This run uses the ASAP7 PDK with modified .lib files. The gates' delay, capacitance and power values were changed, so the results differ from those of the original ASAP7. The other PDK files (.lef, .gds, wire RC) are unchanged.

`config.mk`:
```
export PLATFORM = asap7
export DESIGN_NAME = seg_overlay_vga_flat
export DESIGN_NICKNAME = d
export VERILOG_FILES = /design/src/rtl/seg_overlay_vga_if.sv /design/src/rtl/seg_overlay_vga.sv /design/src/flat_wrapper.sv
export SDC_FILE = /design/constraint.sdc
export NUM_CORES = 1
export LEC_CHECK = 0
export ABC_AREA = 1
export BUFFER_PORTS_ARGS = -buffer_cell BUFx2_ASAP7_75t_R
export CELL_PAD_IN_SITES_DETAIL_PLACEMENT = 2
export CELL_PAD_IN_SITES_GLOBAL_PLACEMENT = 2
export CORE_ASPECT_RATIO = 1.5
export CORE_UTILIZATION = 40
export CORNER = WC
export DETAILED_ROUTE_END_ITERATION = 8
export PLACE_DENSITY = 0.78
export SYNTH_ARGS = -nofsm -noshare
export SYNTH_HDL_FRONTEND = slang
export SYNTH_SLANG_ARGS = --single-unit
export WC_NLDM_LIB_FILES = /design/modified/asap7sc7p5t_AO_RVT_SS_nldm_211120.lib /design/modified/asap7sc7p5t_INVBUF_RVT_SS_nldm_220122.lib /design/modified/asap7sc7p5t_OA_RVT_SS_nldm_211120.lib /design/modified/asap7sc7p5t_SIMPLE_RVT_SS_nldm_211120.lib /design/modified/asap7sc7p5t_SEQ_RVT_SS_nldm_220123.lib
```
`constraint.sdc`:
```
# times in ps, capacitances in fF
create_clock -name clk -period 6290 [get_ports clk]
set_input_delay 314.5 -clock clk [delete_from_list [all_inputs] [get_ports clk]]
set_output_delay 314.5 -clock clk [all_outputs]
set_load 5 [all_outputs]
```
`src/rtl/seg_overlay_vga_if.sv`:
```
// -----------------------------------------------------------------------------
// seg_overlay_vga_if
//   Read bus between the display engine and the synchronous class-map memory.
//   The memory returns mem_rdata exactly one cycle after mem_rd_en.
//
//   mem_rd_en  master->slave  read strobe
//   mem_addr   master->slave  class-map word address
//   mem_rdata  slave->master  class index for the previous cycle's address
// -----------------------------------------------------------------------------
interface seg_overlay_vga_if #(
    parameter int ADDR_W  = 16,
    parameter int CLASS_W = 8
);
    logic               mem_rd_en;
    logic [ADDR_W-1:0]  mem_addr;
    logic [CLASS_W-1:0] mem_rdata;

    modport master (output mem_rd_en, output mem_addr, input  mem_rdata);
    modport slave  (input  mem_rd_en, input  mem_addr, output mem_rdata);
endinterface

```
`src/rtl/seg_overlay_vga.sv`:
```
// -----------------------------------------------------------------------------
// seg_overlay_vga
//   VGA display engine for segmentation class maps. Walks the VGA raster,
//   fetches one class index per pixel from the frame memory (upscaled by an
//   integer SCALE with counters, no divider), maps it through a writable RGB
//   palette and drives pixel-aligned colour, sync and blank. Single-frame or
//   continuous operation with frame-done reporting.
//
// Ports
//   clk, rst               pixel clock, asynchronous active-high reset
//   start                  begin display (sampled in IDLE only)
//   continuous             repeat frames (sampled at each frame end)
//   stop                   halt at the next frame end (latched while ACTIVE)
//   mem_if                 class-map read bus (master side)
//   pal_we/waddr/wdata     palette write port, {R,G,B}
//   vga_r/g/b              colour, vga_hsync/vga_vsync active-low sync
//   vga_blank_n            high in the visible area
//   busy                   high while ACTIVE
//   frame_done             one-cycle pulse at each frame end
//   frame_count            completed frames (wraps)
//
// Pipeline: counters (h,v) -> S1 address/control regs -> S2 memory data
//           -> S3 palette lookup onto vga_*; all outputs are 3 cycles behind
//           the counters.
// -----------------------------------------------------------------------------
module seg_overlay_vga #(
    parameter int          H_VIS       = 640,
    parameter int          H_FP        = 16,
    parameter int          H_SYNC      = 96,
    parameter int          H_BP        = 48,
    parameter int          V_VIS       = 480,
    parameter int          V_FP        = 10,
    parameter int          V_SYNC      = 2,
    parameter int          V_BP        = 33,
    parameter int          IMG_W       = 224,
    parameter int          IMG_H       = 224,
    parameter int          SCALE       = 2,
    parameter int          NUM_CLASSES = 21,
    parameter int          CLASS_W     = 8,
    parameter int          ADDR_W      = 16,
    parameter logic [23:0] BORDER_RGB  = 24'h000000
) (
    input  logic               clk,
    input  logic               rst,
    input  logic               start,
    input  logic               continuous,
    input  logic               stop,
    seg_overlay_vga_if.master  mem_if,
    input  logic               pal_we,
    input  logic [CLASS_W-1:0] pal_waddr,
    input  logic [23:0]        pal_wdata,
    output logic [7:0]         vga_r,
    output logic [7:0]         vga_g,
    output logic [7:0]         vga_b,
    output logic               vga_hsync,
    output logic               vga_vsync,
    output logic               vga_blank_n,
    output logic               busy,
    output logic               frame_done,
    output logic [15:0]        frame_count
);

    localparam int H_TOTAL = H_VIS + H_FP + H_SYNC + H_BP;
    localparam int V_TOTAL = V_VIS + V_FP + V_SYNC + V_BP;
    localparam int HW      = $clog2(H_TOTAL + 1);
    localparam int VW      = $clog2(V_TOTAL + 1);

    // Scaled image extent, clipped to the visible area.
    localparam int H_IMG_END = (IMG_W * SCALE < H_VIS) ? IMG_W * SCALE : H_VIS;
    localparam int V_IMG_END = (IMG_H * SCALE < V_VIS) ? IMG_H * SCALE : V_VIS;

    localparam logic [HW-1:0]     H_LAST   = HW'(H_TOTAL - 1);
    localparam logic [HW-1:0]     H_VIS_C  = HW'(H_VIS);
    localparam logic [HW-1:0]     H_IMG_C  = HW'(H_IMG_END);
    localparam logic [HW-1:0]     HS_BEG   = HW'(H_VIS + H_FP);
    localparam logic [HW-1:0]     HS_END   = HW'(H_VIS + H_FP + H_SYNC);
    localparam logic [VW-1:0]     V_LAST   = VW'(V_TOTAL - 1);
    localparam logic [VW-1:0]     V_VIS_C  = VW'(V_VIS);
    localparam logic [VW-1:0]     V_IMG_C  = VW'(V_IMG_END);
    localparam logic [VW-1:0]     VS_BEG   = VW'(V_VIS + V_FP);
    localparam logic [VW-1:0]     VS_END   = VW'(V_VIS + V_FP + V_SYNC);
    localparam logic [ADDR_W-1:0] IMG_W_A  = ADDR_W'(IMG_W);
    localparam logic [1:0]        SUB_LAST = 2'(SCALE - 1);

    typedef enum logic {ST_IDLE, ST_ACTIVE} state_t;

    // Per-pixel control travelling alongside the memory access.
    typedef struct packed {
        logic vis;
        logic img;
        logic hs;
        logic vs;
    } ctrl_t;

    localparam ctrl_t CTRL_IDLE = '{vis: 1'b0, img: 1'b0, hs: 1'b1, vs: 1'b1};

    function automatic logic [23:0] pal_default(input int idx);
        case (idx)
            0:       return 24'h000000;
            1:       return 24'hFF0000;
            2:       return 24'h00FF00;
            3:       return 24'h0000FF;
            default: return 24'h808080;
        endcase
    endfunction

    // Raster / control state
    state_t            state_q,      state_d;
    logic [HW-1:0]     h_q,          h_d;
    logic [VW-1:0]     v_q,          v_d;
    logic [1:0]        sub_x_q,      sub_x_d;
    logic [1:0]        sub_y_q,      sub_y_d;
    logic [ADDR_W-1:0] img_x_q,      img_x_d;
    logic [ADDR_W-1:0] line_base_q,  line_base_d;
    logic              stop_q,       stop_d;
    logic              frame_done_q, frame_done_d;
    logic [15:0]       frame_count_q, frame_count_d;

    // Pipeline
    ctrl_t             ctrl0;
    logic              rd_en_q,      rd_en_d;
    logic [ADDR_W-1:0] addr_q,       addr_d;
    ctrl_t             c1_q,         c1_d;
    ctrl_t             c2_q,         c2_d;
    logic [23:0]       rgb_q,        rgb_d;
    logic              hs_q,         hs_d;
    logic              vs_q,         vs_d;
    logic              blank_n_q,    blank_n_d;

    // Palette register file
    logic [23:0]       pal_q [NUM_CLASSES];
    logic [23:0]       pal_d [NUM_CLASSES];

    // -------------------------------------------------------------------------
    // FSM, raster counters and divider-free address counters
    // -------------------------------------------------------------------------
    always_comb begin
        // NOTE: every signal gets a default first, so no path through the
        // block can leave a value unassigned and infer a latch.
        state_d       = state_q;
        h_d           = h_q;
        v_d           = v_q;
        sub_x_d       = sub_x_q;
        sub_y_d       = sub_y_q;
        img_x_d       = img_x_q;
        line_base_d   = line_base_q;
        stop_d        = stop_q;
        frame_done_d  = 1'b0;
        frame_count_d = frame_count_q;

        case (state_q)
            ST_IDLE: begin
                stop_d = 1'b0;
                if (start) state_d = ST_ACTIVE;
            end
            ST_ACTIVE: begin
                if (stop) stop_d = 1'b1;
                if (h_q == H_LAST && v_q == V_LAST) begin
                    frame_done_d  = 1'b1;
                    frame_count_d = frame_count_q + 16'd1;
                    h_d           = '0;
                    v_d           = '0;
                    sub_x_d       = '0;
                    sub_y_d       = '0;
                    img_x_d       = '0;
                    line_base_d   = '0;
                    // A stop arriving on the final cycle counts as latched.
                    if (!continuous || stop_q || stop) begin
                        state_d = ST_IDLE;
                        stop_d  = 1'b0;
                    end
                end else if (h_q == H_LAST) begin
                    h_d     = '0;
                    v_d     = v_q + VW'(1);
                    sub_x_d = '0;
                    img_x_d = '0;
                    // Advance one class-map row every SCALE raster lines.
                    if (v_q < V_IMG_C) begin
                        if (sub_y_q == SUB_LAST) begin
                            sub_y_d     = '0;
                            line_base_d = line_base_q + IMG_W_A;
                        end else begin
                            sub_y_d = sub_y_q + 2'd1;
                        end
                    end
                end else begin
                    h_d = h_q + HW'(1);
                    // Advance one class-map column every SCALE pixels.
                    if (h_q < H_IMG_C) begin
                        if (sub_x_q == SUB_LAST) begin
                            sub_x_d = '0;
                            img_x_d = img_x_q + ADDR_W'(1);
                        end else begin
                            sub_x_d = sub_x_q + 2'd1;
                        end
                    end
                end
            end
            default: state_d = ST_IDLE;
        endcase
    end

    // -------------------------------------------------------------------------
    // Pixel pipeline
    // -------------------------------------------------------------------------
    always_comb begin
        // Outside ACTIVE the stage-0 control is the idle pattern, so the three
        // stages drain to idle outputs on their own after the last frame.
        ctrl0 = CTRL_IDLE;
        if (state_q == ST_ACTIVE) begin
            ctrl0.vis = (h_q < H_VIS_C) && (v_q < V_VIS_C);
            ctrl0.img = ctrl0.vis && (h_q < H_IMG_C) && (v_q < V_IMG_C);
            ctrl0.hs  = !((h_q >= HS_BEG) && (h_q < HS_END));
            ctrl0.vs  = !((v_q >= VS_BEG) && (v_q < VS_END));
        end

        // S1: address holds its last value when no read is issued.
        rd_en_d = ctrl0.img;
        addr_d  = ctrl0.img ? (line_base_q + img_x_q) : addr_q;
        c1_d    = ctrl0;

        // S2: memory returns the class index; control just waits alongside.
        c2_d    = c1_q;

        // S3: colour selection against the palette as it stands this cycle,
        // so a same-cycle write to the looked-up entry yields the old colour.
        rgb_d = 24'h000000;
        if (c2_q.vis) begin
            if (!c2_q.img) begin
                rgb_d = BORDER_RGB;
            end else begin
                rgb_d = 24'hFF00FF;
                for (int i = 0; i < NUM_CLASSES; i++) begin
                    if (mem_if.mem_rdata == CLASS_W'(i)) rgb_d = pal_q[i];
                end
            end
        end
        hs_d      = c2_q.hs;
        vs_d      = c2_q.vs;
        blank_n_d = c2_q.vis;
    end

    // Palette write port; indices at or above NUM_CLASSES match no entry.
    always_comb begin
        pal_d = pal_q;
        for (int i = 0; i < NUM_CLASSES; i++) begin
            if (pal_we && pal_waddr == CLASS_W'(i)) pal_d[i] = pal_wdata;
        end
    end

    // -------------------------------------------------------------------------
    // State registers
    // -------------------------------------------------------------------------
    // NOTE: sequential state uses non-blocking assignments so every flop
    // samples its _d value from before the edge, independent of statement order.
    always_ff @(posedge clk or posedge rst) begin
        if (rst) begin
            state_q       <= ST_IDLE;
            h_q           <= '0;
            v_q           <= '0;
            sub_x_q       <= '0;
            sub_y_q       <= '0;
            img_x_q       <= '0;
            line_base_q   <= '0;
            stop_q        <= 1'b0;
            frame_done_q  <= 1'b0;
            frame_count_q <= '0;
            rd_en_q       <= 1'b0;
            addr_q        <= '0;
            c1_q          <= CTRL_IDLE;
            c2_q          <= CTRL_IDLE;
            rgb_q         <= '0;
            hs_q          <= 1'b1;
            vs_q          <= 1'b1;
            blank_n_q     <= 1'b0;
            // NOTE: the palette is a small register file with defined power-on
            // colours, so it is reset here; a RAM-based table could not be.
            for (int i = 0; i < NUM_CLASSES; i++) pal_q[i] <= pal_default(i);
        end else begin
            state_q       <= state_d;
            h_q           <= h_d;
            v_q           <= v_d;
            sub_x_q       <= sub_x_d;
            sub_y_q       <= sub_y_d;
            img_x_q       <= img_x_d;
            line_base_q   <= line_base_d;
            stop_q        <= stop_d;
            frame_done_q  <= frame_done_d;
            frame_count_q <= frame_count_d;
            rd_en_q       <= rd_en_d;
            addr_q        <= addr_d;
            c1_q          <= c1_d;
            c2_q          <= c2_d;
            rgb_q         <= rgb_d;
            hs_q          <= hs_d;
            vs_q          <= vs_d;
            blank_n_q     <= blank_n_d;
            pal_q         <= pal_d;
        end
    end

    assign mem_if.mem_rd_en = rd_en_q;
    assign mem_if.mem_addr  = addr_q;
    assign vga_r            = rgb_q[23:16];
    assign vga_g            = rgb_q[15:8];
    assign vga_b            = rgb_q[7:0];
    assign vga_hsync        = hs_q;
    assign vga_vsync        = vs_q;
    assign vga_blank_n      = blank_n_q;
    assign busy             = (state_q == ST_ACTIVE);
    assign frame_done       = frame_done_q;
    assign frame_count      = frame_count_q;

endmodule

```
`src/flat_wrapper.sv`:
```
// flat-port wrapper written by rule: the top's interface ports become plain ports
module seg_overlay_vga_flat 
#(
    parameter int          H_VIS       = 640,
    parameter int          H_FP        = 16,
    parameter int          H_SYNC      = 96,
    parameter int          H_BP        = 48,
    parameter int          V_VIS       = 480,
    parameter int          V_FP        = 10,
    parameter int          V_SYNC      = 2,
    parameter int          V_BP        = 33,
    parameter int          IMG_W       = 224,
    parameter int          IMG_H       = 224,
    parameter int          SCALE       = 2,
    parameter int          NUM_CLASSES = 21,
    parameter int          CLASS_W     = 8,
    parameter int          ADDR_W      = 16,
    parameter logic [23:0] BORDER_RGB  = 24'h000000
)
  (clk, rst, start, continuous, stop, pal_we, pal_waddr, pal_wdata, vga_r, vga_g, vga_b, vga_hsync, vga_vsync, vga_blank_n, busy, frame_done, frame_count, mem_if_mem_rd_en, mem_if_mem_addr, mem_if_mem_rdata);
  seg_overlay_vga_if #(.ADDR_W(ADDR_W), .CLASS_W(CLASS_W)) mem_if_i ();
  input  logic clk;
  input  logic rst;
  input  logic start;
  input  logic continuous;
  input  logic stop;
  input  logic pal_we;
  input  logic [CLASS_W-1:0] pal_waddr;
  input  logic [23:0] pal_wdata;
  output logic [7:0] vga_r;
  output logic [7:0] vga_g;
  output logic [7:0] vga_b;
  output logic vga_hsync;
  output logic vga_vsync;
  output logic vga_blank_n;
  output logic busy;
  output logic frame_done;
  output logic [15:0] frame_count;
  output wire logic [$bits(mem_if_i.mem_rd_en)-1:0] mem_if_mem_rd_en;
  output wire logic [$bits(mem_if_i.mem_addr)-1:0] mem_if_mem_addr;
  input wire logic [$bits(mem_if_i.mem_rdata)-1:0] mem_if_mem_rdata;
  assign mem_if_mem_rd_en = mem_if_i.mem_rd_en;
  assign mem_if_mem_addr = mem_if_i.mem_addr;
  assign mem_if_i.mem_rdata = mem_if_mem_rdata;
  seg_overlay_vga #(.H_VIS(H_VIS), .H_FP(H_FP), .H_SYNC(H_SYNC), .H_BP(H_BP), .V_VIS(V_VIS), .V_FP(V_FP), .V_SYNC(V_SYNC), .V_BP(V_BP), .IMG_W(IMG_W), .IMG_H(IMG_H), .SCALE(SCALE), .NUM_CLASSES(NUM_CLASSES), .CLASS_W(CLASS_W), .ADDR_W(ADDR_W), .BORDER_RGB(BORDER_RGB)) u_core (.clk(clk), .rst(rst), .start(start), .continuous(continuous), .stop(stop), .mem_if(mem_if_i), .pal_we(pal_we), .pal_waddr(pal_waddr), .pal_wdata(pal_wdata), .vga_r(vga_r), .vga_g(vga_g), .vga_b(vga_b), .vga_hsync(vga_hsync), .vga_vsync(vga_vsync), .vga_blank_n(vga_blank_n), .busy(busy), .frame_done(frame_done), .frame_count(frame_count));
endmodule
```
`asap7_excerpts/config.mk`:
```
# Excerpt of asap7/config.mk
# The design's config.mk overrides what is set with ?=.
export DONT_USE_CELLS          = *x1p*_ASAP7* *xp*_ASAP7*
export DONT_USE_CELLS          += SDF* ICG*
export MIN_ROUTING_LAYER       ?= M2
export MIN_CLK_ROUTING_LAYER   ?= M4
export MAX_ROUTING_LAYER       ?= M7
```
`asap7_excerpts/tech.lef`:
```
# Excerpt of asap7/lef/asap7_tech_1x_201209.lef
LAYER M1
  TYPE ROUTING ;
  DIRECTION VERTICAL ;
  PITCH 0.036 ;
  WIDTH 0.018 ;
END M1
LAYER M2
  TYPE ROUTING ;
  DIRECTION HORIZONTAL ;
  WIDTH 0.018 ;
  PITCH 0.045 0.036 ;
END M2
LAYER M3
  TYPE ROUTING ;
  DIRECTION VERTICAL ;
  PITCH 0.036 ;
  WIDTH 0.018 ;
END M3
LAYER M4
  TYPE ROUTING ;
  DIRECTION HORIZONTAL ;
  PITCH 0.048 ;
  WIDTH 0.024 ;
END M4
LAYER M5
  TYPE ROUTING ;
  DIRECTION VERTICAL ;
  PITCH 0.048 ;
  WIDTH 0.024 ;
END M5
LAYER M6
  TYPE ROUTING ;
  DIRECTION HORIZONTAL ;
  PITCH 0.064 ;
  WIDTH 0.032 ;
END M6
LAYER M7
  TYPE ROUTING ;
  DIRECTION VERTICAL ;
  PITCH 0.064 ;
  WIDTH 0.032 ;
  TYPE ROUTING ;
  DIRECTION VERTICAL ;
END M7
# Excerpt of asap7/lef/asap7sc7p5t_28_R_1x_220121a.lef
SITE asap7sc7p5t
  CLASS CORE ;
  SIZE 0.054 BY 0.270 ;
END asap7sc7p5t
```
`asap7_excerpts/setRC.tcl`:
```
# Excerpt of asap7/setRC.tcl
# kohm/um and fF/um, for estimates until the routed wires are extracted.
set_layer_rc -layer M2 -resistance 4.62311E-02 -capacitance 1.84542E-01
set_layer_rc -layer M3 -resistance 3.63251E-02 -capacitance 1.53955E-01
set_layer_rc -layer M4 -resistance 2.03083E-02 -capacitance 1.89434E-01
set_layer_rc -layer M5 -resistance 1.93005E-02 -capacitance 1.71593E-01
set_layer_rc -layer M6 -resistance 1.18619E-02 -capacitance 1.76146E-01
set_layer_rc -layer M7 -resistance 1.25311E-02 -capacitance 1.47030E-01
set_wire_rc -signal -resistance 3.23151E-02 -capacitance 1.73323E-01
set_wire_rc -clock -resistance 5.13971E-02 -capacitance 1.44549E-01
```
`asap7_excerpts/modified/cells.lib`:
```
/* modified .lib: these are not the original PDK's values */
/* Excerpt of the modified library that the flow read. It holds, for a selection of cell families,
   the type with the most total area after synthesis (run 1). It also covers part of the worst setup
   path after synthesis (run 1). Delay tables are given for some arcs of that path, cut to the rows
   and columns near its slews and loads. Where several tables fit an arc's edges, the slowest sets
   its delay; tables that set no delay on this path are left out. The other tables are samples, cut
   to their first index points. Units and nominal conditions, the same in each file, are given once.
   Other cells, attributes and tables are omitted. */
/* /design/modified/asap7sc7p5t_AO_RVT_SS_nldm_211120.lib (modified) */
library (asap7sc7p5t_AO_RVT_SS_nldm_211120) {
  delay_model : table_lookup;
  capacitive_load_unit (1,ff);
  leakage_power_unit : "1pW";
  time_unit : "1ps";
  voltage_unit : "1V";
  nom_voltage : 0.63;
  lu_table_template (delay_template_7x7_x1) {
    variable_1 : input_net_transition;
    variable_2 : total_output_net_capacitance;
  }
  power_lut_template (power_template_7x7_x1) {
    variable_1 : input_transition_time;
    variable_2 : total_output_net_capacitance;
  }
  cell (AO21x1_ASAP7_75t_R) {
    area : 0.08748;
    leakage_power () {
      value : 1547.7;
    }
    pin (Y) {
      direction : output;
      function : "(A1 * A2) + (B)";
      max_capacitance : 46.08;
      internal_power () {
        related_pin : "B";
        when : "(!A1 * !A2)";
        rise_power (power_template_7x7_x1) {
          index_1 ("5, 10");
          index_2 ("0.72, 1.44");
          values ( \
            "0.0908241, 0.0938036", \
            "0.0881933, 0.091288" \
          );
        }
      }
    }
    pin (A1) {
      direction : input;
      capacitance : 0.478491;
    }
    pin (A2) {
      direction : input;
      capacitance : 0.491274;
    }
    pin (B) {
      direction : input;
      capacitance : 0.492101;
    }
  }
  cell (AOI22x1_ASAP7_75t_R) {
    area : 0.1458;
    pin (Y) {
      direction : output;
      function : "(!A1 * !B1) + (!A1 * !B2) + (!A2 * !B1) + (!A2 * !B2)";
      max_capacitance : 46.08;
      timing () {
        related_pin : "A2";
        timing_sense : negative_unate;
        timing_type : combinational;
        when : "(A1 * !B1 * B2)";
        cell_fall (delay_template_7x7_x1) {
          index_1 ("20, 40");
          index_2 ("0.72, 1.44, 2.88");
          values ( \
            "11.8317, 14.3211, 19.0283", \
            "15.3396, 18.6916, 24.0814" \
          );
        }
      }
    }
    pin (A1) {
      direction : input;
      capacitance : 0.91852;
    }
    pin (A2) {
      direction : input;
      capacitance : 1.04354;
    }
    pin (B1) {
      direction : input;
      capacitance : 0.838049;
    }
    pin (B2) {
      direction : input;
      capacitance : 0.965666;
    }
  }
}
/* /design/modified/asap7sc7p5t_INVBUF_RVT_SS_nldm_220122.lib (modified) */
library (asap7sc7p5t_INVBUF_RVT_SS_nldm_211120) {
  lu_table_template (delay_template_7x7_x1) {
    variable_1 : input_net_transition;
    variable_2 : total_output_net_capacitance;
  }
  cell (BUFx2_ASAP7_75t_R) {
    area : 0.0729;
    leakage_power () {
      value : 1301.27;
    }
    pin (Y) {
      direction : output;
      function : "A";
      max_capacitance : 92.16;
      timing () {
        related_pin : "A";
        timing_sense : positive_unate;
        timing_type : combinational;
        cell_rise (delay_template_7x7_x1) {
          index_1 ("5, 10, 20");
          index_2 ("1.44, 2.88");
          values ( \
            "15.8646, 19.3081", \
            "17.0977, 20.5566", \
            "19.433, 22.8608" \
          );
        }
      }
    }
    pin (A) {
      direction : input;
      capacitance : 0.54702;
    }
  }
  cell (INVx1_ASAP7_75t_R) {
    area : 0.04374;
    leakage_power () {
      value : 403.08;
    }
    pin (Y) {
      direction : output;
      function : "!A";
      max_capacitance : 46.08;
    }
    pin (A) {
      direction : input;
      capacitance : 0.677156;
    }
  }
  cell (INVx2_ASAP7_75t_R) {
    area : 0.05832;
    pin (Y) {
      direction : output;
      function : "!A";
      max_capacitance : 92.16;
      timing () {
        related_pin : "A";
        timing_sense : negative_unate;
        timing_type : combinational;
        cell_rise (delay_template_7x7_x1) {
          index_1 ("40, 80, 160");
          index_2 ("5.76, 11.52, 23.04");
          values ( \
            "31.8248, 47.9613, 80.4308", \
            "43.2108, 61.5438, 93.8353", \
            "58.04, 83.8707, 120.925" \
          );
        }
      }
    }
    pin (A) {
      direction : input;
      capacitance : 1.29795;
    }
  }
}
/* /design/modified/asap7sc7p5t_OA_RVT_SS_nldm_211120.lib (modified) */
library (asap7sc7p5t_OA_RVT_SS_nldm_211120) {
  lu_table_template (delay_template_7x7_x1) {
    variable_1 : input_net_transition;
    variable_2 : total_output_net_capacitance;
  }
  cell (OA21x2_ASAP7_75t_R) {
    area : 0.10206;
    leakage_power () {
      value : 2845.08;
    }
    pin (Y) {
      direction : output;
      function : "(A1 * B) + (A2 * B)";
      max_capacitance : 92.16;
      timing () {
        related_pin : "A2";
        timing_sense : positive_unate;
        timing_type : combinational;
        cell_rise (delay_template_7x7_x1) {
          index_1 ("20, 40, 80");
          index_2 ("1.44, 2.88, 5.76");
          values ( \
            "27.8838, 32.5379, 40.7212", \
            "33.0029, 37.6369, 45.7939", \
            "40.9135, 45.6305, 53.9615" \
          );
        }
      }
    }
    pin (A1) {
      direction : input;
      capacitance : 0.656646;
    }
    pin (A2) {
      direction : input;
      capacitance : 0.694943;
    }
    pin (B) {
      direction : input;
      capacitance : 0.680458;
    }
  }
}
/* /design/modified/asap7sc7p5t_SIMPLE_RVT_SS_nldm_211120.lib (modified) */
library (asap7sc7p5t_SIMPLE_RVT_SS_nldm_211120) {
  lu_table_template (delay_template_7x7_x1) {
    variable_1 : input_net_transition;
    variable_2 : total_output_net_capacitance;
  }
  power_lut_template (power_template_7x7_x1) {
    variable_1 : input_transition_time;
    variable_2 : total_output_net_capacitance;
  }
  cell (AND3x1_ASAP7_75t_R) {
    area : 0.08748;
    leakage_power () {
      value : 1206.24;
    }
    pin (Y) {
      direction : output;
      function : "(A * B * C)";
      max_capacitance : 46.08;
    }
    pin (A) {
      direction : input;
      capacitance : 0.548668;
    }
    pin (B) {
      direction : input;
      capacitance : 0.511133;
    }
    pin (C) {
      direction : input;
      capacitance : 0.510343;
    }
  }
  cell (AND5x1_ASAP7_75t_R) {
    area : 0.11664;
    pin (Y) {
      direction : output;
      function : "(A * B * C * D * E)";
      max_capacitance : 368.64;
      timing () {
        related_pin : "B";
        timing_sense : positive_unate;
        timing_type : combinational;
        cell_rise (delay_template_7x7_x1) {
          index_1 ("10, 20, 40");
          index_2 ("5.76, 11.52");
          values ( \
            "82.0259, 117.147", \
            "84.0862, 119.249", \
            "88.4101, 123.539" \
          );
        }
      }
    }
    pin (A) {
      direction : input;
      capacitance : 0.481024;
    }
    pin (B) {
      direction : input;
      capacitance : 0.433086;
    }
    pin (C) {
      direction : input;
      capacitance : 0.431762;
    }
    pin (D) {
      direction : input;
      capacitance : 0.431474;
    }
    pin (E) {
      direction : input;
      capacitance : 0.469494;
    }
  }
  cell (MAJx2_ASAP7_75t_R) {
    area : 0.13122;
    leakage_power () {
      value : 2098.71;
    }
    pin (Y) {
      direction : output;
      function : "(A * B) + (A * C) + (B * C)";
      max_capacitance : 92.16;
      timing () {
        related_pin : "A";
        timing_sense : positive_unate;
        timing_type : combinational;
        cell_rise (delay_template_7x7_x1) {
          index_1 ("5, 10, 20");
          index_2 ("1.44, 2.88");
          values ( \
            "36.4665, 43.2394", \
            "38.2207, 44.9748", \
            "41.8974, 48.6366" \
          );
        }
      }
    }
    pin (A) {
      direction : input;
      capacitance : 0.733762;
    }
    pin (B) {
      direction : input;
      capacitance : 1.38102;
    }
    pin (C) {
      direction : input;
      capacitance : 1.16506;
    }
  }
  cell (NAND2x1_ASAP7_75t_R) {
    area : 0.08748;
    leakage_power () {
      value : 540.547;
    }
    pin (Y) {
      direction : output;
      function : "(!A) + (!B)";
      max_capacitance : 46.08;
    }
    pin (A) {
      direction : input;
      capacitance : 0.934148;
    }
    pin (B) {
      direction : input;
      capacitance : 0.933688;
    }
  }
  cell (NAND2x2_ASAP7_75t_R) {
    area : 0.1458;
    pin (Y) {
      direction : output;
      function : "(!A) + (!B)";
      max_capacitance : 92.16;
      timing () {
        related_pin : "A";
        timing_sense : negative_unate;
        timing_type : combinational;
        cell_rise (delay_template_7x7_x1) {
          index_1 ("20, 40");
          index_2 ("2.88, 5.76, 11.52, 23.04");
          values ( \
            "24.4445, 33.6505, 51.9862, 88.1853", \
            "31.7808, 41.1956, 59.4361, 95.5508" \
          );
        }
      }
    }
    pin (A) {
      direction : input;
      capacitance : 1.80913;
    }
    pin (B) {
      direction : input;
      capacitance : 1.93006;
    }
  }
  cell (NOR2x1_ASAP7_75t_R) {
    area : 0.08748;
    leakage_power () {
      value : 1054.97;
    }
    pin (Y) {
      direction : output;
      function : "(!A * !B)";
      max_capacitance : 46.08;
      timing () {
        related_pin : "A";
        timing_sense : negative_unate;
        timing_type : combinational;
        cell_fall (delay_template_7x7_x1) {
          index_1 ("5, 10");
          index_2 ("1.44, 2.88, 5.76");
          values ( \
            "12.6592, 18.4701, 29.8305", \
            "14.1108, 19.8989, 31.2988" \
          );
        }
      }
      internal_power () {
        related_pin : "B";
        rise_power (power_template_7x7_x1) {
          index_1 ("5, 10, 20");
          index_2 ("0.72, 1.44");
          values ( \
            "0.229201, 0.232536", \
            "0.223055, 0.227057", \
            "0.218098, 0.221353" \
          );
        }
      }
    }
    pin (A) {
      direction : input;
      capacitance : 0.921401;
    }
    pin (B) {
      direction : input;
      capacitance : 0.936541;
    }
  }
  cell (OR3x1_ASAP7_75t_R) {
    area : 0.08748;
    leakage_power () {
      value : 841.218;
    }
    pin (Y) {
      direction : output;
      function : "(A) + (B) + (C)";
      max_capacitance : 46.08;
      timing () {
        related_pin : "A";
        timing_sense : positive_unate;
        timing_type : combinational;
        cell_rise (delay_template_7x7_x1) {
          index_1 ("5, 10");
          index_2 ("0.72, 1.44, 2.88");
          values ( \
            "21.3684, 26.7817, 37.1549", \
            "23.3056, 28.7456, 39.1676" \
          );
        }
      }
    }
    pin (A) {
      direction : input;
      capacitance : 0.58213;
    }
    pin (B) {
      direction : input;
      capacitance : 0.541557;
    }
    pin (C) {
      direction : input;
      capacitance : 0.542109;
    }
  }
  cell (TIEHIx1_ASAP7_75t_R) {
    area : 0.04374;
    leakage_power () {
      value : 1.16238;
    }
    pin (H) {
      direction : output;
      function : "1";
    }
  }
  cell (XOR2x2_ASAP7_75t_R) {
    area : 0.16038;
    leakage_power () {
      value : 3653.6;
    }
    pin (Y) {
      direction : output;
      function : "(A * !B) + (!A * B)";
      max_capacitance : 92.16;
      timing () {
        related_pin : "A";
        timing_sense : positive_unate;
        timing_type : combinational;
        when : "!B";
        cell_rise (delay_template_7x7_x1) {
          index_1 ("5, 10, 20");
          index_2 ("1.44, 2.88, 5.76");
          values ( \
            "23.0016, 27.2531, 34.5783", \
            "24.0158, 28.2582, 35.5783", \
            "25.763, 30.0052, 37.3136" \
          );
        }
      }
    }
    pin (A) {
      direction : input;
      capacitance : 0.923508;
    }
    pin (B) {
      direction : input;
      capacitance : 0.98226;
    }
  }
}
/* /design/modified/asap7sc7p5t_SEQ_RVT_SS_nldm_220123.lib (modified) */
library (asap7sc7p5t_SEQ_RVT_SS_nldm_220123) {
  lu_table_template (delay_template_7x7) {
    variable_1 : input_net_transition;
    variable_2 : total_output_net_capacitance;
  }
  power_lut_template (passive_power_template_7x1) {
    variable_1 : input_transition_time;
  }
  cell (DFFASRHQNx1_ASAP7_75t_R) {
    area : 0.37908;
    leakage_power () {
      value : 4244.65;
    }
    pin (QN) {
      direction : output;
      function : "IQN";
      max_capacitance : 46.08;
      timing () {
        related_pin : "CLK";
        timing_sense : non_unate;
        timing_type : rising_edge;
        cell_rise (delay_template_7x7) {
          index_1 ("5, 10, 20");
          index_2 ("0.72, 1.44");
          values ( \
            "68.6241, 76.0231", \
            "70.3003, 77.7127", \
            "73.684, 81.1035" \
          );
        }
      }
    }
    pin (CLK) {
      direction : input;
      capacitance : 0.564177;
      internal_power () {
        when : "(!D * !RESETN * !SETN * !QN)";
        rise_power (passive_power_template_7x1) {
          index_1 ("5, 10, 20");
          values ( \
            "0.169814, 0.168557, 0.166565" \
          );
        }
      }
    }
    pin (D) {
      direction : input;
      capacitance : 0.686154;
    }
    pin (RESETN) {
      direction : input;
      capacitance : 0.915233;
    }
    pin (SETN) {
      direction : input;
      capacitance : 1.33433;
    }
    ff (IQN,IQNN) {
      clear : "!SETN";
      clocked_on : "CLK";
      next_state : "!D";
      preset : "!RESETN";
    }
  }
}
```
The following results are with the modified .lib, not the original.
---- After elaboration in Yosys (flattened, before gate mapping) ----
Cells that the tools add are included.
cells by class
  div/mod/pow operators ................... 0
  bitwise logic cells ..................... 1
  multipliers ............................. 0
  magnitude comparators ................... 8
  multiplexer cells ....................... 54
  reduce and logical (&&, ||, !) cells .... 45
  equality and inequality tests ........... 44
  add/subtract/negate cells ............... 8
  shift-type cells ........................ 0
operators with widths
  cell                                                                count
  two-way mux 24 bit                                                  23
  == test 8 x 4 -> 1 bit, second input constant                       16
  two-way mux 16 bit                                                  8
  == test 8 x 5 -> 1 bit, second input constant                       10
  == test 8 x 3 -> 1 bit, second input constant                       8
  less-than comparator 10 x 9 -> 1 bit, second input constant         4
  two-way mux 10 bit                                                  4
  adder 16 x 1 -> 16 bit, second input constant                       2
  == test 8 x 2 -> 1 bit, second input constant                       4
  logical AND 1 bit                                                   27
  adder 10 x 1 -> 10 bit, second input constant                       2
  == test 10 bit, second input constant                               2
  less-than comparator 10 bit, second input constant                  2
  adder 16 bit                                                        1
  adder 16 x 8 -> 16 bit, second input constant                       1
  == test 8 x 1 -> 1 bit, second input constant                       2
  logical NOT 8 bit                                                   2
  two-way mux 2 bit                                                   8
  greater-or-equal comparator 10 bit, second input constant           1
  greater-or-equal comparator 10 x 9 -> 1 bit, second input constant  1
  two-way mux 1 bit                                                   8
  AND reduction 2 bit                                                 3
  AND reduction 3 bit                                                 2
  nonzero test 2 bit                                                  3
  9 further kinds                                                     16
storage, ports and cells
  ROM bits ................................ 0
  output and inout port bits .............. 62
  memories kept ........................... 0
  bits in writable memories ............... 0
  bits in latches ......................... 0
  register bits ........................... 630

---- Logic depth before layout (Yosys ltp) ----
Gate-level depths: netlist (run 1).
  depth in word-level cells ............... 24
  gate-level depth with buffers ........... 16
  mapped depth without buffers ............ 16

---- Least setup slack after synthesis (run 1) ----
No wires, ideal clock.
  kind .................................... input port to flip-flop
  start ................................... in mem_if_mem_rdata[6]
  end ..................................... reg u_core.rgb_q[4]
  path buffers ............................ 0
  arrival ................................. 630.1 ps
  cell stages on the path ................. 10
  library setup time ...................... 31.6 ps
  setup slack ............................. 5628.3 ps
  required time ........................... 6258.4 ps
  cell sequence ........................... NOR2x1 -> NAND2x2 -> NOR2x2 -> INVx4 -> NOR2x2 -> INVx2 -> OA21x2 -> AND5x1 -> AOI22x1 -> NOR2x1
on the way
  word-level cells in the longest chain between the ends .. 24
ends and longest elaborated chain
  what                              line                    source
  start, declared                   flat_wrapper.sv:41      input wire logic [$bits(mem_if_i.mem_rdata)-1:0] mem_if_mem_rdata;
  logical NOT 8 bit                 seg_overlay_vga.sv:234  if (mem_if.mem_rdata == CLASS_W'(i)) rgb_d = pal_q[i];
  two-way mux 24 bit (20 in a row)  seg_overlay_vga.sv:234
  two-way mux 24 bit (*)            seg_overlay_vga.sv:234
  two-way mux 24 bit (*)            seg_overlay_vga.sv:229  if (!c2_q.img) begin
  two-way mux 24 bit (*)            seg_overlay_vga.sv:228  if (c2_q.vis) begin
  named net u_core.rgb_d[4]         seg_overlay_vga.sv:125  logic [23:0] rgb_q, rgb_d;
  end signal, assigned              seg_overlay_vga.sv:294  rgb_q <= rgb_d;
  end, declared                     seg_overlay_vga.sv:125
The timed path passes the listed nets; every way through them passes the cells marked *.
A chain may end at the register's enable or synchronous reset.

---- The excerpt's cells in the synthesized netlist (run 1) ----
cells by type
  cell                           count  area (µm²)
  DFFASRHQNx1                    625    236.925
  AO21x1                         355    31.055
  NOR2x1                         347    30.356
  NAND2x1                        322    28.169
  OA21x2                         274    27.964
  AOI22x1                        116    16.913
  INVx1                          332    14.522
  BUFx2                          183    13.341
  XOR2x2                         49     7.859
  AND3x1                         56     4.899
  AND5x1                         32     3.732
  OR3x1                          7      0.612
  INVx2                          10     0.583
  NAND2x2                        4      0.583
  MAJx2                          2      0.262
  TIEHIx1                        1      0.044
  types not in the excerpt (27)  318    41.072
  all cells                      3033   458.891

---- Cell delays on the worst setup path before layout (run 1) ----
No wires, ideal clock.
start of the path
  kind .................................... input port to flip-flop
  arrival at the input port ............... 314.5 ps
arcs
  cell     timing arc  edge in and out  slew at the input (ps)  output load (fF)  cell delay (ps)
  NOR2x1   A->Y        rise->fall       0.0                     3.43              19.2
  NAND2x2  A->Y        fall->rise       33.8                    10.70             54.5
  NOR2x2   B->Y        rise->fall       86.1                    5.53              38.1
  INVx4    A->Y        fall->rise       39.1                    4.71              20.5
  NOR2x2   B->Y        rise->fall       24.0                    8.88              28.9
  INVx2    A->Y        fall->rise       50.4                    7.81              40.7
  OA21x2   A2->Y       rise->rise       56.5                    0.43              33.0
  AND5x1   B->Y        rise->rise       10.9                    1.04              53.4
  AOI22x1  A2->Y       rise->fall       28.5                    0.93              14.2
  NOR2x1   B->Y        fall->rise       19.2                    0.69              13.0
at the end point
  arrival ................................. 630.1 ps
  required time ........................... 6258.4 ps
  setup slack ............................. 5628.3 ps

The following results are with the modified .lib, not the original.
==> results of run 1 <==
[power by group through the flow]
stage | clock network [mW] | registers (mW) | logic (mW)
3_3_place_gp | 0 | 0.0703 | 0.0213
3_5_place_dp | 0 | 0.0704 | 0.0215
2_1_floorplan | 0 | 0.0732 | 0.0192
4_1_cts | 0.0710 | 0.0694 | 0.0216
5_1_grt | 0.0735 | 0.0696 | 0.0228
6_report | 0.0701 | 0.0693 | 0.0217
[cell usage after synthesis (5+ instances only)]
| library cell | n | area share (%) |
|---|---|---|
| DFFASRHQNx1 | 625 | 52 |
| AO21x1 | 355 | 6.8 |
| NOR2x1 | 347 | 6.6 |
| INVx1 | 332 | 3.2 |
| NAND2x1 | 322 | 6.1 |
| OA21x2 | 274 | 6.1 |
| BUFx2 | 183 | 2.9 |
| AOI22x1 | 116 | 3.7 |
| OAI21x1 | 95 | 2.4 |
| AOI21x1 | 63 | 1.6 |
| AND3x1 | 56 | 1.1 |
| XOR2x2 | 49 | 1.7 |
| AND5x1 | 32 | 0.81 |
| AND2x2 | 31 | 0.59 |
| AOI221x1 | 29 | 1.3 |
| AND4x1 | 14 | 0.31 |
| NOR3x1 | 12 | 0.42 |
| BUFx3 | 11 | 0.21 |
| INVx2 | 10 | 0.13 |
| AO22x1 | 8 | 0.23 |
| AOI211x1 | 8 | 0.31 |
| NOR2x2 | 7 | 0.22 |
| OR3x1 | 7 | 0.13 |
| OA211x2 | 6 | 0.15 |
| AO31x2 | 5 | 0.25 |
[metrics by stage]
stage,instance area (um^2),std cells,util [%]
global route,511,4078,44.8
detailed placement,495,4014,43.5
floorplan,486,3657,-
CTS,511,4078,44.8
global placement,495,4014,43.5
finish,511,4078,44.8
[layout make-up]
class	count	area (um^2)	area share, %
Clock buffer	53	14.3	2.80
Clock inverter	11	1.49	0.291
Inverter	343	15.2	2.98
Multi-Input combinational cell	1865	192	37.5
Sequential cell	625	237	46.3
Tap cell	383	11.2	2.18
Tie cell	625	27.3	5.35
Timing Repair Buffer	173	13.1	2.56
[cells in the final DEF, fill, tap and decap left out, types with 4 or more instances in the layout]
master,synthesis,layout
OA21x2,274,274
BUFx4,0,5
INVx1,332,331
DFFASRHQNx1,625,625
NOR2x2,7,7
AND5x1,32,32
OAI21x1,95,95
AND3x1,56,56
BUFx16f,0,32
NAND2x2,4,4
AOI221x1,29,29
AND3x4,4,4
TIEHIx1,1,625
BUFx3,11,5
BUFx5,0,7
AND2x2,31,31
NOR3x1,12,12
BUFx12f,0,9
NOR2x1,347,347
INVx3,0,4
AND4x1,14,14
OR3x1,7,7
BUFx2,183,160
NAND2x1,322,322
INVx4,1,4
XOR2x2,49,49
AOI22x1,116,116
AO21x1,355,355
AOI21x1,63,63
AOI211x1,8,8
INVx2,10,10
AO31x2,5,5
OA211x2,6,6
AO22x1,8,8
BUFx8,0,5
[worst reg2reg max path: cells and delay by family (launching register included)]
family	cells	stage delay, ps
simple gates	8	228
compound gates	2	99
flops	1	133
xor+xnor	1	34
buf+inv	2	73
[sequential cells by signal, indices dropped and copies added, names as in the netlist]
signal                   flops
u_core.pal_q               504
u_core.rgb_q                24
u_core.frame_count          16
u_core.img_x_q              16
u_core.mem_if.mem_addr      16
u_core.line_base_q          11
u_core.h_q                  10
u_core.v_q                  10
u_core.c1_q                  3
u_core.sub_x_q               2
u_core.sub_y_q               2
u_core.blank_n_d             1
u_core.busy                  1
u_core.c2_q                  1
u_core.frame_done            1
u_core.hs_d                  1
u_core.mem_if.mem_rd_en      1
u_core.stop_q                1
u_core.vga_blank_n           1
u_core.vga_hsync             1
u_core.vga_vsync             1
u_core.vs_d                  1
[routing by layer]
metal | track usage, % | routed length [um] | vias to the layer above
M7 | 0 | 0 | -
M6 | 0 | 0 | 0
M5 | 1.33 | 176 | 0
M4 | 1.31 | 628 | 102
M3 | 25.0 | 6460 | 1150
M2 | 23.2 | 4260 | 18300
M1 | - | - | 10600
[worst max-delay path by stage]
stage | end | slack [ps] | depth (start not counted)
4_1_cts | u_core.pal_q[440] | 5424 | 7
2_1_floorplan | u_core.c1_q[0] | 1505 | 1
5_1_grt | u_core.pal_q[441] | 5343 | 7
6_report | u_core.pal_q[441] | 5378 | 7
3_3_place_gp | u_core.pal_q[440] | 5334 | 7
3_5_place_dp | u_core.pal_q[440] | 5332 | 7
[cell families (layout without fill, tap and decap cells)]
logic type	count (synthesis)	in the layout	synth area share (%)
flip-flops	625	625	51.6
XOR/XNOR	51	51	1.78
AND/OR/NAND/NOR	846	846	16.9
buffers and inverters	542	580	6.58
other	1	625	0.00953
AO/OA/AOI/OAI	965	965	23.0
adder cells (fa/ha/maj)	3	3	0.102
==> results_dict.tcl, run 1 <==
set metrics [dict create \
    max_stage_delay_ps 111 \
    grt_pass1_vias 28400 \
    yosys_most_used_dff "DFFASRHQNx1" \
    max_clock_freq_ghz 1.10 \
    io_pins 108 \
    swShare_pct 34.6 \
    maxSlewHeadroom_pct 2.26 \
    portBuffers 107 \
    syn2layout_area_growth_pct 11.4 \
    timing_worst_slew_pin_value_ps 313 \
    post-cts-setup-buffer-count 0 \
    ctsResizeCount 0 \
    tritoncts.num_buffers 37 \
    seq_area_frac_synth_pct 51.6 \
    hold_path_startpoint "u_core.c1_q[1]" \
    holdBufCountCts 0 \
    p_leak_nw 4940 \
    post-route-period-util_pct 14.5 \
    start_kind "input port" \
    nets 3717 \
    grt_first_pass_wirelength_um 17200 \
    drive_gt1_share_pct 17.3 \
    power_uw 161 \
    syn_area_per_cell_um2 0.151 \
    crit_type "in2async" \
    crit_slowest_cell "BUFx2" \
    cts-root-buf "BUFx8" \
    hold_ws_ps 56.4 \
    syn-instance-count 3033 \
    drcViolationCount 0 \
    r2r-start "u_core.busy" \
    drt-pass1-iter-count 4 \
    clock-sinks 625 \
    h-tree-depth 2 \
    synth_cell_types 43 \
    gr-total-overflow 0 \
    rows 153 \
    hp-class "reg2reg" \
    timing.rr.end "u_core.img_x_q[12]" \
    period_needed_ps 912 \
    post-dp-hpwl_um 7990 \
    track_usage_pct 10.6 \
    coreArea_mm2 0.00114 \
    setup_violations 0 \
    crit_family "buffers and inverters" \
    critPathLaunch "rst" \
    timing_hold_violations_final 0 \
    drt_iter0_markers 631 \
    routed_via_density 7.41 \
    path_clk_slew_ps 19 \
    die_area_mm2 0.00129 \
    via_count 30200 \
    synth.cell_area_um2 459 \
    r2r_slack_ps 5689 \
    clk_latency_ps 88 \
    ys_ff_latch 625 \
    dp_slack_ps 5332 \
    start_util_pct 40.3 \
    p_sw_uw 55.7 \
    min_to "u_core.hs_d" \
    grt_max_degree 90 \
    ir_worst_vdd_uv 160 \
    p_int_uw 100 \
    die_h_um 43.5 \
    pwr-share-seq_pct 43.0 \
    status "completed" \
    whs_path_depth 1 \
    pwr-share-comb_pct 13.4 \
    clk_path_buf_depth 3 \
    required_ps 6350 \
    drv_slew 0 \
    fill_cells 7060 \
    cellPowerDensity_mw_per_mm2 315 \
    end_kind "async pin" \
    wirelength_um 11500 \
    maxCapViolCount 0 \
    clkPwrFrac_pct 43.5 \
    tns_ps 0 \
    cp_max_fo 89 \
    fin_ws_ps 5378 \
    cts_tree "done" \
    diodes 0 \
    die_w_um 29.7 \
    r2r_cells 13 \
    critPathArrivalTime_ps 973 \
    ant_nets 0 \
    rsz0062_at_grt "no" \
    gp_congestion 0.566 \
    yosysWarnings 1 \
    worst_path_most_repeated_cell "BUFx2" \
    crit_buf_inv 7 \
    finClkSkew_ps 10.4 \
    synthArstFlopShare_pct 100 \
    wl_per_cell_um 2.83 \
    crit_chain "BUFx2 > INVx3 > BUFx2 > BUFx6f > BUFx5 > BUFx5 > BUFx2" \
]
(Power assumes the default switching activity.)
==> run 2, diff against run 1 <==
Clock period 6290 ps to 856 ps, I/O delays scaled along.
The following results are with the modified .lib, not the original.
==> run 2 against run 1 <==
  * Combinational power grew to 6.5 times the previous value
  * Wire length grew 2.1%
  * Critical path depth grew 6
  * Hold slack lost 52 ps
  * Non-clock buffer count grew 27
  * Setup slack lost 5100 ps
  * Sequential share of layout area shrank 0.17 points
  * Critical path type is now reg2reg
  * Largest power group unchanged
==> results_dict.tcl, run 2 (same netlist as run 1, synthesis figures left out) <==
set metrics [dict create \
    swShare_pct 35.4 \
    timing_hold_violations_final 0 \
    power_mw 1.14 \
    final_cell_mix "625 x DFFASRHQNx1, 625 x TIEHIx1, 355 x AO21x1, 347 x NOR2x1, 331 x INVx1" \
    wl_m4_um 635 \
    crit_buf_inv 2 \
    post-route-period-util_pct 67.6 \
    syn2layout_area_growth_pct 11.8 \
    pwr-share-seq_pct 43.7 \
    drt_iter0_markers 588 \
    whs_path_depth 2 \
    timing_worst_slew_pin_value_ps 286 \
    post-dp-hpwl_um 8300 \
    cellPowerDensity_mw_per_mm2 2220 \
    die_h_um 43.5 \
    coreArea_mm2 0.00114 \
    r2r_slack_ps 278 \
    max_clock_freq_ghz 1.73 \
    status "completed" \
    via_count 30400 \
    gp_congestion 0.565 \
    p_leak_nw 4970 \
    tritoncts.num_buffers 37 \
    gr-total-overflow 0 \
    tns_ps 0 \
    drt-pass1-iter-count 4 \
    max_stage_delay_ps 128 \
    ctsResizeCount 0 \
    cp_max_fo 16 \
    largest_reg_flops 504 \
    io_pins 108 \
    clk_latency_ps 92 \
    critPathLaunch "u_core.busy" \
    clkPwrFrac_pct 43.8 \
    routed_via_density 7.40 \
    wl_m3_um 6670 \
    rsz0062_at_grt "no" \
    wirelength_um 11800 \
    crit_family "simple AND/OR/NAND/NOR gates" \
    h-tree-depth 2 \
    ant_nets 0 \
    fill_cells 7017 \
    critPathArrivalTime_ps 636 \
    crit_type "reg2reg" \
    track_usage_pct 10.8 \
    ir_worst_vdd_uv 1540 \
    diodes 0 \
    portBuffers 107 \
    cp.depth 13 \
    nets 3744 \
    p_int_uw 732 \
    crit_chain "NOR2x2 > AND2x4 > NAND2x2 > NOR2x2 > AND3x1 > BUFx2 > AOI21x1 > AOI21x1 > AND3x1 > INVx1 > NOR2x1 > XOR2x2 > NOR2x1" \
    start_util_pct 40.3 \
    die_w_um 29.7 \
    drive_gt1_share_pct 17.9 \
    cts-root-buf "BUFx8" \
    pwr-share-comb_pct 12.5 \
    p_sw_uw 404 \
    cts_tree "done" \
    regMostFlops "u_core.pal_q" \
    r2r-start "u_core.busy" \
    maxSlewHeadroom_pct 10.8 \
    r2r_cells 13 \
    hp-class "in2reg" \
    finClkSkew_ps 11.8 \
    end_kind "flip-flop" \
    grt_pass1_vias 28700 \
    grt_first_pass_wirelength_um 17500 \
    rows 153 \
    crit_slowest_cell "DFFASRHQNx1" \
    wl_m2_um 4320 \
    drv_slew 0 \
    largest_registers "u_core.pal_q (504), u_core.rgb_q (24)" \
    hold_path_startpoint "pal_wdata[17]" \
    die_area_mm2 0.00129 \
    clock-sinks 625 \
    required_ps 914 \
    clk_path_buf_depth 3 \
    wl_per_cell_um 2.87 \
    top_layer "M5" \
    maxCapViolCount 0 \
    grt_max_degree 108 \
    drcViolationCount 0 \
    path_clk_slew_ps 18 \
    start_kind "flip-flop" \
    period_needed_ps 578 \
    setup_violations 0 \
]
[run 2: changes by cell type in the layout (fill, tap and decap cells not counted), moves of 2 or more]
| cell | before | now |
|---|---|---|
| BUFx12f | 9 | 1 |
| INVx5 | 3 | 0 |
| INVx3 | 4 | 8 |
| BUFx6f | 3 | 11 |
| BUFx2 | 160 | 174 |
| BUFx16f | 32 | 34 |
| BUFx3 | 5 | 19 |
| BUFx5 | 7 | 4 |
[run 2: power groups by stage]
stage	Sequential, mW	Clock (mW)	Combinational (mW)
detailed placement	0.506	0	0.140
finish	0.499	0.500	0.142
CTS	0.499	0.507	0.142
global placement	0.506	0	0.138
global route	0.500	0.525	0.151
floorplan	0.506	0	0.122
[run 2: path summary, 6_finish.rpt]
check,end
worst max-delay path,u_core.img_x_q[12]
worst min-delay path,u_core.pal_q[473]
worst max register to register,u_core.img_x_q[12]
worst min register to register,u_core.vga_hsync
max in group asynchronous,u_core.frame_count[13]
min in group asynchronous,u_core.pal_q[78]
[run 2: per-stage QoR]
stage | worst slack [ps] | std cells | cell area [um^2] | hold slack [ps] | util [%]
after CTS | 278 | 4106 | 513 | 0.172 | 45.0
final | 278 | 4107 | 513 | 4.59 | 45.0
after detailed placement | 287 | 4013 | 496 | 63.0 | 43.5
after global routing | 254 | 4107 | 513 | 0.286 | 45.0
after global placement | 291 | 4013 | 496 | 63.1 | 43.5
after floorplan | 55.6 | 3657 | 486 | 45.1 | -
[run 2: area by class of cell]
type / count / area, um^2 / area share (%)
clock inverter: 11 / 1.11 / 0.216
sequential: 625 / 237 / 46.2
timing repair buffer: 200 / 15.3 / 2.98
multi-input combinational: 1865 / 192 / 37.4
clock buffer: 55 / 14.0 / 2.72
tie: 625 / 27.3 / 5.33
tap: 383 / 11.2 / 2.18
inverter: 343 / 15.6 / 3.04
[run 2: timing repair]
item,CTS,global route
hold buffers,27,1
setup buffers,0,0
endpoints found under the hold margin,242,1
[run 2: per-layer routing]
layer / GRT usage [%] / up-vias
M1: - / 10700
M2: 23.6 / 18500
M3: 25.9 / 1152
M4: 1.38 / 101
M5: 1.22 / 0
M6: 0 / 0
M7: 0 / -
==> run 3, diff against run 2 <==
Settings changed: ABC_AREA 1 to 0, PLACE_DENSITY 0.78 to 0.77.
Clock period 856 ps to 567 ps, I/O delays scaled along.
The following results are with the modified .lib, not the original.
==> run 3 against run 2 <==
  * The run now ends with negative setup slack unresolved
  * Register-to-register slack worse by 390 ps
  * Total power increased by 65%
  * Utilization up 1.1 points
  * Sequential share of layout area up 0.13 points
  * Final area down 0.28%
  * Clock power grew 54%
  * Synthesized cell count decreased by 8.6%
  * Wire length up 5.5%
  * Count of clock-buffer cells in the layout stayed put
  * Final cell count fell by 3.9%
  * Die area is 2.6% lower
  * Flip-flop and latch count unchanged
  * Largest power group is now sequential cells
  * Highest routed layer unchanged
==> results_dict.tcl, run 3 <==
set metrics [dict create \
    yosys_most_used_dff "DFFASRHQNx1" \
    seq_area_frac_synth_pct 53.1 \
    post-route-period-util_pct 120 \
    diodes 0 \
    crit_chain "OR5x1 > OR4x1 > OR5x1 > OR3x1 > OR5x1 > OR4x1 > OR3x1 > AOI21x1" \
    portBuffers 107 \
    gr-total-overflow 0 \
    hp-class "in2reg" \
    crit_type "reg2reg" \
    end_kind "flip-flop" \
    cts_tree "done" \
    die_area_mm2 0.00126 \
    drv_slew 0 \
    yosysWarnings 1 \
    drcViolationCount 0 \
    yosysTopAreaCellShare_pct 53.1 \
    path_clk_slew_ps 22 \
    period_needed_ps 682 \
    h-tree-depth 2 \
    crit_family "simple AND/OR/NAND/NOR gates" \
    die_w_um 29.3 \
    r2r-start "u_core.h_q[0]" \
    clk_latency_ps 89 \
    cp_max_fo 2 \
    grt_max_degree 110 \
    maxSlewHeadroom_pct 30.0 \
    drt-pass1-iter-count 5 \
    dp_slack_ps -123 \
    whs_path_depth 3 \
    tritoncts.num_buffers 37 \
    gp_congestion 0.576 \
    required_ps 624 \
    regArea_um2 237 \
    timing_hold_violations_final 0 \
    coreArea_mm2 0.00111 \
    drt_iter0_markers 838 \
    grt_first_pass_wirelength_um 18400 \
    status "complete, but fails checks" \
    r2r_slack_ps -115 \
    synth_common_cells "625 x DFFASRHQNx1, 563 x OA21x2, 536 x NAND2x1" \
    fin_ws_ps -115 \
    wl_per_cell_um 3.15 \
    cellPowerDensity_mw_per_mm2 3680 \
    critPathLaunch "u_core.h_q[0]" \
    post-dp-hpwl_um 8350 \
    track_usage_pct 11.6 \
    regMostFlops "u_core.pal_q" \
    io_pins 108 \
    wl_m3_um 6990 \
    rsz0062_at_grt "yes" \
    routed_via_density 7.95 \
    setup_violations 28 \
    clk_path_buf_depth 3 \
    largest_reg_flops 504 \
    largest_registers "u_core.pal_q (504), u_core.rgb_q (24)" \
    r2r_cells 8 \
    ant_nets 0 \
    die_h_um 42.9 \
    synth_compound_area_share_pct 22.8 \
    min_to "u_core.pal_q[268]" \
    syn-instance-count 2772 \
    via_count 31400 \
    multiInputGateArea_um2 187 \
    critPathArrivalTime_ps 739 \
    finClkSkew_ps 9.74 \
    clock-sinks 625 \
    ys_ff_latch 625 \
    power_mw 1.88 \
    synth_comb_area_leader "compound AO/OA/AOI/OAI gates" \
    syn_area_per_cell_um2 0.161 \
    ir_worst_vdd_uv 3030 \
    synthAdderAreaFrac_pct 0.134 \
    wl_m4_um 897 \
    crit_slowest_cell "OR5x1" \
    p_leak_nw 5520 \
    max_stage_delay_ps 95 \
    netlist_top_cells_area "DFFASRHQNx1 53%, OA21x2 13%, NAND2x1 11%, BUFx2 4.0%, AO221x1 1.8%" \
    violations "negative setup slack" \
    start_kind "flip-flop" \
    grt_pass1_vias 30000 \
    wirelength_um 12400 \
    yosysMostFrequentCell "DFFASRHQNx1" \
    synthArstFlopShare_pct 100 \
    max_clock_freq_ghz 1.47 \
    cts-root-buf "BUFx8" \
    synth.cell_area_um2 446 \
    rows 151 \
    synthSimpleGateAreaFrac_pct 17.1 \
    cp.depth 8 \
    syn2layout_area_growth_pct 14.7 \
    crit_buf_inv 0 \
    final_cell_mix "625 x DFFASRHQNx1, 625 x TIEHIx1, 563 x OA21x2, 536 x NAND2x1, 299 x BUFx2" \
    start_util_pct 40.2 \
    maxCapViolCount 0 \
    hold_path_startpoint "pal_wdata[4]" \
    synth_cell_types 38 \
    nets 3592 \
    wl_m2_um 4350 \
    synth_xor_area_share_pct 1.87 \
    timing_worst_slew_pin_value_ps 224 \
    fill_cells 6562 \
    timing.rr.end "u_core.frame_count[14]" \
    synth_area_leader_cell "DFFASRHQNx1" \
    drive_gt1_share_pct 35.2 \
    worst_path_most_repeated_cell "OR5x1" \
]
-- run 3: final cells by class --
class                   instances  area share, %
tie cells                     625           5.34
clock buffers                  55           2.85
flip-flops and latches        625           46.3
clock inverters                 8          0.282
multi-input cells            1796           36.5
well taps                     378           2.15
inverters                     107           1.02
repair buffers                353           5.51
-- run 3: how the worst max path moves through the flow --
| stage | end | slack (ps) |
|---|---|---|
| after floorplan | u_core.frame_count[14] | -183 |
| after global placement | u_core.frame_count[14] | -124 |
| after detailed placement | u_core.frame_count[14] | -123 |
| after CTS | u_core.frame_count[14] | -113 |
| after global routing | u_core.frame_count[14] | -121 |
| final | u_core.frame_count[14] | -115 |
-- run 3: report_power, final --
part           internal [mW]  switching (mW)  total [mW]  leakage [nW]
Clock                  0.334           0.437       0.772           224
Sequential             0.766          0.0432       0.811          1910
Combinational          0.117           0.178       0.299          3380
Total                   1.22           0.659        1.88          5520
-- run 3: tightest hold or removal path, delay by kind of cell --
kind	cells	cell delay [ps]
buffers and inverters	2	56
AO/OA/AOI/OAI	1	37
-- run 3: kinds of logic (layout without fill, tap and decap cells) --
kind of cell	count (synthesis)	count (layout)
xor+xnor	52	52
fa+ha+maj	4	4
buf+inv	350	523
other cells	1	625
simple gates	849	849
flops	625	625
compound gates	891	891
-- run 3: repair_timing --
| action | 4_1_cts | 5_1_grt |
|---|---|---|
| endpoints found under the hold margin | 582 | 0 |
| gates cloned | 1 | 0 |
| setup buffers | 15 | 16 |
| hold buffers | 35 | 0 |
| setup endpoints to repair | 31 | 36 |
| gates resized for setup | 11 | 12 |
| pin swaps | 16 | 17 |
-- run 3: per-layer routing --
metal  vias to the layer above  GRT usage [%]  part of all wire, %
M6                           0              0                    0
M2                       19100           25.5                   35
M3                        1587           27.4                   56
M7                           -              0                    0
M1                       10600              -                    -
M4                         115           1.66                  7.2
M5                           0           1.44                  1.5
-- run 3: per-stage QoR --
stage	util, %	TNS (ps)	cell area, um^2	hold WS (ps)	cells
floorplan	-	-2049	474	32.6	3396
global placement	44.2	-1344	490	51.2	3822
detailed placement	44.2	-1486	490	53.3	3822
CTS	46.0	-1694	510	1.88	3935
global route	46.1	-2066	512	4.87	3947
finish	46.1	-1751	512	10.7	3947
